===== src/rtl/op_sequencer_pkg.sv =====
// rtl/op_sequencer_pkg.sv - shared opcode/state types for the MUL/DIV/SQRT front-end sequencer
// Contents: opc_t opcode encoding, seq_state_t FSM states, DEFAULT_TIMEOUT.
package op_sequencer_pkg;

    typedef enum logic [1:0] {
        MUL  = 2'd0,
        DIV  = 2'd1,
        SQRT = 2'd2,
        RSVD = 2'd3
    } opc_t;

    typedef enum logic [1:0] {
        IDLE      = 2'd0,
        LOAD_B    = 2'd1,
        ISSUE     = 2'd2,
        WAIT_DONE = 2'd3
    } seq_state_t;

    localparam int DEFAULT_TIMEOUT = 255;

endpackage


===== src/rtl/op_sequencer_rise_detect.sv =====
// rtl/op_sequencer_rise_detect.sv - rising-edge detector for the slow load strobe
// Ports: clk, rst (sync, active-high), i_sig level input, o_rise one-cycle pulse.
// The history register resets to 1 so a level already high during reset never
// produces a pulse once reset is released.
module rise_detect (
    input  logic clk,
    input  logic rst,
    input  logic i_sig,
    output logic o_rise
);

    logic r_sig_q;

    always_ff @(posedge clk) begin
        if (rst) begin
            r_sig_q <= 1'b1;
        end else begin
            r_sig_q <= i_sig;
        end
    end

    assign o_rise = i_sig & ~r_sig_q;

endmodule


===== src/rtl/op_sequencer.sv =====
// rtl/op_sequencer.sv - operand/opcode capture and start/done handshake ahead of the iterative MUL/DIV/SQRT control unit
// Optional feature macro: OP_TIMEOUT_EN (bounded WAIT_DONE dwell of TIMEOUT_CYCLES).
// Ports:
//   clk, rst            clock, synchronous active-high reset
//   load                level strobe, rising edge acted on
//   data_in, opc_in     operand bus and opcode sampled on an accepted load edge
//   done, result_in     completion pulse and result from the datapath
//   start, opc_code     one-cycle start pulse and stable opcode to control
//   op_a, op_b          captured operands
//   result, result_valid latched result and its valid flag
//   busy, err           not-IDLE indicator, sticky error flag
module op_sequencer
    import op_sequencer_pkg::*;
#(
    parameter int DW             = 16,
    parameter int RW             = 32,
    parameter int TIMEOUT_CYCLES = DEFAULT_TIMEOUT
) (
    input  logic          clk,
    input  logic          rst,
    input  logic          load,
    input  logic [DW-1:0] data_in,
    input  logic [1:0]    opc_in,
    input  logic          done,
    input  logic [RW-1:0] result_in,
    output logic          start,
    output logic [1:0]    opc_code,
    output logic [DW-1:0] op_a,
    output logic [DW-1:0] op_b,
    output logic [RW-1:0] result,
    output logic          result_valid,
    output logic          busy,
    output logic          err
);

    seq_state_t    r_state;
    seq_state_t    w_next_state;
    opc_t          w_opc;
    logic          w_rise;
    logic          w_timeout;
    logic [1:0]    r_opc_code;
    logic [DW-1:0] r_op_a;
    logic [DW-1:0] r_op_b;
    logic [RW-1:0] r_result;
    logic          r_result_valid;
    logic          r_err;

    assign w_opc = opc_t'(opc_in);

    rise_detect u_rise_detect (
        .clk    (clk),
        .rst    (rst),
        .i_sig  (load),
        .o_rise (w_rise)
    );

`ifdef OP_TIMEOUT_EN
    localparam int CW = ($clog2(TIMEOUT_CYCLES + 1) > 8) ? $clog2(TIMEOUT_CYCLES + 1) : 8;

    logic [CW-1:0] r_to_cnt;

    // A done arriving in the expiry cycle takes priority over the timeout.
    assign w_timeout = (r_state == WAIT_DONE) && !done && (r_to_cnt == CW'(TIMEOUT_CYCLES));

    always_ff @(posedge clk) begin
        if (rst) begin
            r_to_cnt <= '0;
        end else if (r_state == ISSUE) begin
            r_to_cnt <= '0;
        end else if ((r_state == WAIT_DONE) && !done && !w_timeout) begin
            r_to_cnt <= r_to_cnt + 1'b1;
        end
    end
`else
    assign w_timeout = 1'b0;
`endif

    always_comb begin
        w_next_state = r_state;
        case (r_state)
            IDLE: begin
                if (w_rise) begin
                    case (w_opc)
                        SQRT:    w_next_state = ISSUE;
                        RSVD:    w_next_state = IDLE;
                        default: w_next_state = LOAD_B;
                    endcase
                end
            end
            LOAD_B: begin
                if (w_rise) begin
                    w_next_state = ISSUE;
                end
            end
            ISSUE: begin
                w_next_state = WAIT_DONE;
            end
            WAIT_DONE: begin
                if (done || w_timeout) begin
                    w_next_state = IDLE;
                end
            end
            default: w_next_state = IDLE;
        endcase
    end

    always_ff @(posedge clk) begin
        if (rst) begin
            r_state        <= IDLE;
            r_opc_code     <= '0;
            r_op_a         <= '0;
            r_op_b         <= '0;
            r_result       <= '0;
            r_result_valid <= 1'b0;
            r_err          <= 1'b0;
        end else begin
            r_state <= w_next_state;
            case (r_state)
                IDLE: begin
                    if (w_rise) begin
                        r_op_a         <= data_in;
                        r_opc_code     <= opc_in;
                        r_result_valid <= 1'b0;
                        r_err          <= (w_opc == RSVD);
                        // SQRT is unary; the second operand is defined as zero.
                        if (w_opc == SQRT) begin
                            r_op_b <= '0;
                        end
                    end
                end
                LOAD_B: begin
                    if (w_rise) begin
                        r_op_b <= data_in;
                    end
                end
                ISSUE: begin
                    if (w_rise) begin
                        r_err <= 1'b1;
                    end
                end
                WAIT_DONE: begin
                    if (w_rise || w_timeout) begin
                        r_err <= 1'b1;
                    end
                    if (done) begin
                        r_result       <= result_in;
                        r_result_valid <= 1'b1;
                    end
                end
                default: ;
            endcase
        end
    end

    assign start        = (r_state == ISSUE);
    assign busy         = (r_state != IDLE);
    assign opc_code     = r_opc_code;
    assign op_a         = r_op_a;
    assign op_b         = r_op_b;
    assign result       = r_result;
    assign result_valid = r_result_valid;
    assign err          = r_err;

endmodule


===== config.mk =====
export PLATFORM = ihp-sg13g2
export DESIGN_NAME = op_sequencer
export DESIGN_NICKNAME = d
export VERILOG_FILES = /design/src/rtl/op_sequencer_pkg.sv /design/src/rtl/op_sequencer_rise_detect.sv /design/src/rtl/op_sequencer.sv
export SDC_FILE = /design/constraint.sdc
export NUM_CORES = 1
export LEC_CHECK = 0
export ABC_CLOCK_PERIOD_IN_PS = 1100
export BUFFER_PORTS_ARGS = -buffer_cell sg13g2_buf_2
export CORE_MARGIN = 17
export CORE_UTILIZATION = 45
export CTS_CLUSTER_DIAMETER = 40
export DETAILED_ROUTE_END_ITERATION = 12
export PLACE_DENSITY = 0.73
export SYNTH_ARGS = -nofsm -noshare
export SYNTH_HDL_FRONTEND = slang
export SYNTH_HIERARCHICAL = 1
export SYNTH_SLANG_ARGS = --single-unit

===== constraint.sdc =====
create_clock -name clk -period 1.1 [get_ports clk]
set_input_delay 0.055 -clock clk [delete_from_list [all_inputs] [get_ports clk]]
set_output_delay 0.055 -clock clk [all_outputs]
set_load 0.02 [all_outputs]

Yosys cells after proc, flatten, opt, wreduce, memory -nomap -nowiden
Index checks and enable logic that the tools add are counted.

Magnitude comparators: 0. Reductions and logical operators: 12. Shift-type cells: 0. Eq/ne operators: 10. Divide/modulo/power cells: 0. Bitwise logic cells: 2. $mul: 0. Muxes and demuxes: 15. Add/subtract/negate cells: 0.

Operators with widths (count): 16-bit two-way mux (3); 16-bit case mux with 2 select lines (1); 3-bit AND reduction (3); 2-bit == test (second input constant) (4); 2-bit != test (second input constant) (4); 2-bit case mux with 4 select lines (1); 2-bit two-way mux (3); 2-bit nonzero test (3); 1-bit two-way mux (4); 1-bit case mux with 2 select lines (2); 2-bit case mux with 2 select lines (1); 2-bit AND reduction (2); 4-bit AND reduction (1); 3-bit nonzero test (1); 2-bit by 1-bit == test with 1-bit output (second input constant) (1); 2-bit logical NOT (1); 2-bit by 1-bit != test with 1-bit output (second input constant) (1); 2-bit OR reduction (1); 1-bit bitwise AND (1); 1-bit NOT (1).

Memories: 0. Output and inout port bits: 70. Input bits: 54. ROM bits: 0. Flip-flop bits (word level): 71. Bits in latches: 0. RAM bits: 0.

Depth between registers and ports, before layout
Depth after elaboration: 4. Mapped depth: 7. Mapped depth without buffers: 4.

Modules after synthesis
The synthesis kept the hierarchy.

Modules (own cells, without submodules): op_sequencer (instances 1, cells each 343, area each 5905.8 um^2, sequential area each 3429.2 um^2); rise_detect (instances 1, cells each 4, area each 74.4 um^2, sequential area each 49.0 um^2).

Worst setup path before layout
Ideal clock, no wire load.

Kind: reg-to-reg. Start point: reg u_rise_detect.r_sig_q. End point: reg r_op_b[10], in the netlist op_b[10]. Period minus slack after synthesis: 0.981 ns. Cell stages (with the launch flop): 8. Slack: 0.119 ns. Data arrival time: 0.863 ns. Cell sequence: dfrbpq_1 nor2b_1 nor2b_2 buf_8 o21ai_1 buf_4 buf_16 mux2_1.

Longest elaborated chain between the ends: 4.

Ends and longest elaborated chain: from (decl) (RTL line op_sequencer_rise_detect.sv:12) `logic r_sig_q;`; from (signal assigned) (RTL line op_sequencer_rise_detect.sv:18) `r_sig_q <= i_sig;`; 1-bit NOT * (RTL line op_sequencer_rise_detect.sv:22) `assign o_rise = i_sig & ~r_sig_q;`; 1-bit bitwise AND * (RTL line op_sequencer_rise_detect.sv:22); via w_rise (RTL line op_sequencer.sv:39) `logic w_rise;`; 2-bit != test (no source line); 4-bit AND reduction (no source line) *; to (signal assigned) (RTL line op_sequencer.sv:133) `r_op_b <= data_in;`; to (decl) (RTL line op_sequencer.sv:43) `logic [DW-1:0] r_op_b;`.

The timed path passes the listed nets; every way through them passes the cells marked *. A chain may end at the register's enable or synchronous reset.

Final worst setup path
Start point: reg r_state[0]. End point: reg r_op_a[5], in the netlist op_a[5].

Longest elaborated chain between the ends: 2.

Ends and longest elaborated chain: from (decl) (RTL line op_sequencer.sv:36) `seq_state_t r_state;`; from (signal assigned) (RTL line op_sequencer.sv:117) `r_state <= w_next_state;`; 2-bit logical NOT (RTL line op_sequencer.sv:118) `case (r_state)`; 2-bit AND reduction (no source line); to (signal assigned) (RTL line op_sequencer.sv:121) `r_op_a <= data_in;`; to (decl) (RTL line op_sequencer.sv:42) `logic [DW-1:0] r_op_a;`.

Every way passes these cells.

==> tab_implementation.tex <==
\begin{tabular}{lr}
\hline
Metric & Value \\
\hline
\multicolumn{2}{l}{\textbf{Critical path}} \\
Worst endpoint required time & 1.31 ns \\
Critical path launch point type & register \\
Critical path capture point type & register \\
Worst-path fanout max & 8 \\
Cell with the biggest individual delay on the critical path & sg13g2\_dfrbpq\_1 \\
Cell repeated most along the worst path & sg13g2\_buf\_1 \\
CP Cell Sequence & buf\_1, inv\_1, buf\_1, nand3\_1, a21oi\_1 \\
Delay of the slowest critical-path stage & 0.24 ns \\
Class of the most critical setup path & reg -> reg \\
Data arrival at the endpoint of the critical path & about 1.2 ns \\
\multicolumn{2}{l}{\textbf{Yosys}} \\
Yosys synthesis warning count & 4 \\
Biggest area consumer among synthesized cells & sg13g2\_dfrbpq\_1 \\
Avg Inst Size Synth & about 17 µm² \\
Most area-consuming cells after synthesis & sg13g2\_dfrbpq\_1 58\%, sg13g2\_nand2\_1 8.0\%, sg13g2\_a21oi\_1 7.9\%, sg13g2\_mux2\_1 4.9\%, sg13g2\_nor2b\_1 3.0\% \\
Count of different cell masters after synthesis & 22 \\
Share of synthesized area occupied by flip-flops and latches & 0.582 \\
Share of the synthesized area in the top cell type & 0.582 \\
Main flop type after synthesis & sg13g2\_dfrbpq\_1 \\
Post-Synthesis Cell Area & approximately 0.006 mm² \\
Synthesized netlist cell count & 347 \\
Number of storage elements in the synthesis netlist & 71 \\
Most frequent cell after synthesis & sg13g2\_dfrbpq\_1 \\
Most frequent cells after synthesis & 71 x sg13g2\_dfrbpq\_1, 66 x sg13g2\_nand2\_1, 52 x sg13g2\_a21oi\_1, 21 x sg13g2\_inv\_1 \\
\multicolumn{2}{l}{\textbf{Floorplanning}} \\
Number of cell rows & 29 \\
Total core area & approximately 0.013 mm² \\
Height of the chip & 149 µm \\
Starting utilization of the core area & 0.476 \\
Top-level I/O count & 124 \\
Total die area & 0.0223 mm² \\
Width of the die & 149 µm \\
Number of tap cells inserted & 0 \\
\multicolumn{2}{l}{\textbf{Clock network}} \\
Clock input transition at the sequential cells of the worst setup and hold paths & 0.03 ns \\
Buffer type at the clock tree root & sg13g2\_buf\_4 \\
Deepest level of the CTS H-tree & 4 \\
Maximum clock path buffer count & 2 \\
Number of clock sinks seen by CTS & 71 \\
Cts bufs inserted & 17 \\
Clock latency at the later pin of the worst-skew pair & $\sim$0.33 ns \\
Clock tree from TritonCTS & built \\
Buffer count from post-CTS setup fixing & 0 \\
\multicolumn{2}{l}{\textbf{Final layout}} \\
Number of diodes & 0 \\
Net count, final & 677 \\
Fraction of final layout cells with drive strength greater than 1 & 0.251 \\
Layout filler cell count & 583 \\
Non-filler instance count after layout & 630 \\
Area added between synthesis and finish & 49.5\% \\
Area taken by flip-flops and latches & 0.00348 mm² \\
Footprint of the multi-input gates & 0.00205 mm² \\
\multicolumn{2}{l}{\textbf{STA}} \\
Pins over their fanout limit & 1 \\
Timing-limited maximum frequency & 986 MHz \\
Fin Clk Skew & 0.00353 ns \\
Setup TNS & 0 ns \\
Ratio of final minimum period to clock period & 0.922 \\
Slew HR & 0.924 \\
Max-slew violation total from the final report & 0 \\
Total setup violations reported at the end of the flow & 0 \\
Setup repair after global routing missed its margin & no \\
Pin slew with the least headroom to its limit & approximately 0.19 ns \\
Post-layout minimum cycle time & around 1.0 ns \\
Count of endpoints failing hold in the final timing report & 0 \\
\multicolumn{2}{l}{\textbf{Detailed routing}} \\
DRC Markers & 0 \\
Detailed Routing Iterations Pass 1 & 4 \\
Total wire length & 14400 µm \\
Vias per cell & around 5 \\
Starting DRC count in detailed routing & 160 \\
DR vias & roughly 3200 \\
Residual antenna-violating net count after detailed routing & 0 \\
Average routed wire per standard cell & 22.8 µm \\
\multicolumn{2}{l}{\textbf{Pwr}} \\
IR drop worst, VDD & around 0.012 V \\
Leakage & 294 nW \\
Power density over the cells & roughly 650 mW/mm² \\
Power after layout & 5.79 mW \\
\multicolumn{2}{l}{\textbf{GRT}} \\
Total track usage & 0.0896 \\
Via count of the first global-routing pass & 3326 \\
Overflow after GRT & 0 \\
First-pass GRT wire length & 22200 µm \\
Initial antenna violation count & 0 \\
Largest net degree at the start of global routing & 17 \\
\multicolumn{2}{l}{\textbf{Hold path}} \\
Min-Delay Path Class & in -> reg \\
\multicolumn{2}{l}{\textbf{Job}} \\
Number of maximum-capacitance violations & 0 \\
\multicolumn{2}{l}{\textbf{Outcome}} \\
Violations in the final reports & max-fanout violations \\
Result of the run & finished, violations left \\
\multicolumn{2}{l}{\textbf{Place}} \\
Post-DP HPWL & 10600 µm \\
IO Port Bufs & 123 \\
Routability congestion estimate & between 0.5 and 0.6 \\
Number of instances in the placed design & 553 \\
\hline
\end{tabular}
## worst max-delay path: cells and delay by family (launching register included)
| family | cells | cell delay [ns] |
|---|---|---|
| buffers and inverters | 3 | 0.44 |
| DFF | 1 | 0.24 |
| and+or+nand+nor | 1 | 0.13 |
| AOI/OAI and AO/OA | 1 | 0.08 |
## layout by cell type (no fill, tap or decap)
cell	Yosys	final
sg13g2_o21ai_1	20	20
sg13g2_nor2b_2	1	1
sg13g2_a22oi_1	1	1
sg13g2_buf_4	1	8
sg13g2_and3_2	0	1
sg13g2_or2_1	2	2
sg13g2_a221oi_1	1	1
sg13g2_buf_1	15	29
sg13g2_buf_2	12	132
sg13g2_nor2b_1	20	20
sg13g2_nor3_1	17	17
sg13g2_tiehi	2	71
sg13g2_a21oi_1	52	52
sg13g2_nand3_1	19	19
sg13g2_nand2_1	66	66
sg13g2_dfrbpq_1	71	71
sg13g2_mux2_1	16	16
sg13g2_nor2_1	3	3
sg13g2_nand2b_1	3	3
sg13g2_inv_1	21	30
sg13g2_buf_8	2	16
sg13g2_dlygate4sd3_1	0	51
## per-layer routing
layer | vias to the layer above | track usage | routed length (µm)
Metal4 | 0 | 0.000619 | 241
Metal3 | 53 | 0.126 | 5580
Metal1 | 1686 | - | -
Metal2 | 1429 | 0.246 | 8580
Metal5 | - | 0 | 0
## per-stage QoR
stage / hold slack [ns] / utilization / cell area (µm²) / setup WS (ns)
5_1_grt: 0.0168 / 0.711 / 8940 / 0.000272
4_1_cts: 0.000987 / 0.709 / 8910 / 0.0157
6_report: 0.0110 / 0.711 / 8940 / 0.0860
3_3_place_gp: 0.225 / 0.608 / 7640 / 0.102
3_5_place_dp: 0.228 / 0.608 / 7640 / 0.0527
2_1_floorplan: 0.160 / - / 6480 / 0.119
## cell families (layout without fill, tap and decap cells)
kind of cell / count (synthesis) / in the layout / synth area share
muxes: 16 / 16 / 0.0485
DFF: 71 / 71 / 0.582
other: 2 / 71 / 0.00243
buffers and inverters: 52 / 266 / 0.0734
and+or+nand+nor: 132 / 132 / 0.181
AOI/OAI and AO/OA: 74 / 74 / 0.113
## area by class of cell
type	instances	share of cell area
multi-input cells	222	0.229
repair buffers	219	0.262
clock inverters	9	0.00548
flip-flops and latches	71	0.389
tie cells	71	0.0576
inverters	21	0.0128
clock buffers	17	0.0438
## final timing paths
| kind | cells after the start | endpoint | from | slack, ns |
|---|---|---|---|---|
| max reg2reg | 5 | op_a[5]$_SDFFE_PP0P_ | r_state[0]$_SDFFE_PP0P_ | 0.09 |
| min reg2reg | 2 | result[16]$_SDFFE_PP0P_ | result[16]$_SDFFE_PP0P_ | 0.30 |
| max | 5 | op_a[5]$_SDFFE_PP0P_ | r_state[0]$_SDFFE_PP0P_ | 0.09 |
| min | 4 | r_state[0]$_SDFFE_PP0P_ | done | 0.01 |
## registers in the layout, indices dropped and copies added (netlist names)
signal	count
err	1
op_a	16
op_b	16
opc_code	2
r_state	2
result	32
result_valid	1
u_rise_detect/r_sig_q	1
## what timing repair did
action                                  4_1_cts  5_1_grt
hold endpoints to repair                     66        0
resized for setup                             0        9
hold buffers                                 51        0
endpoints found under the setup margin        0       26
## report_power, final
part	switching [mW]	internal, mW
logic	0.198	0.220
clock network	0.712	1.12
registers	0.0137	3.53
total	0.924	4.87
Power figures use the tool's default switching activity.
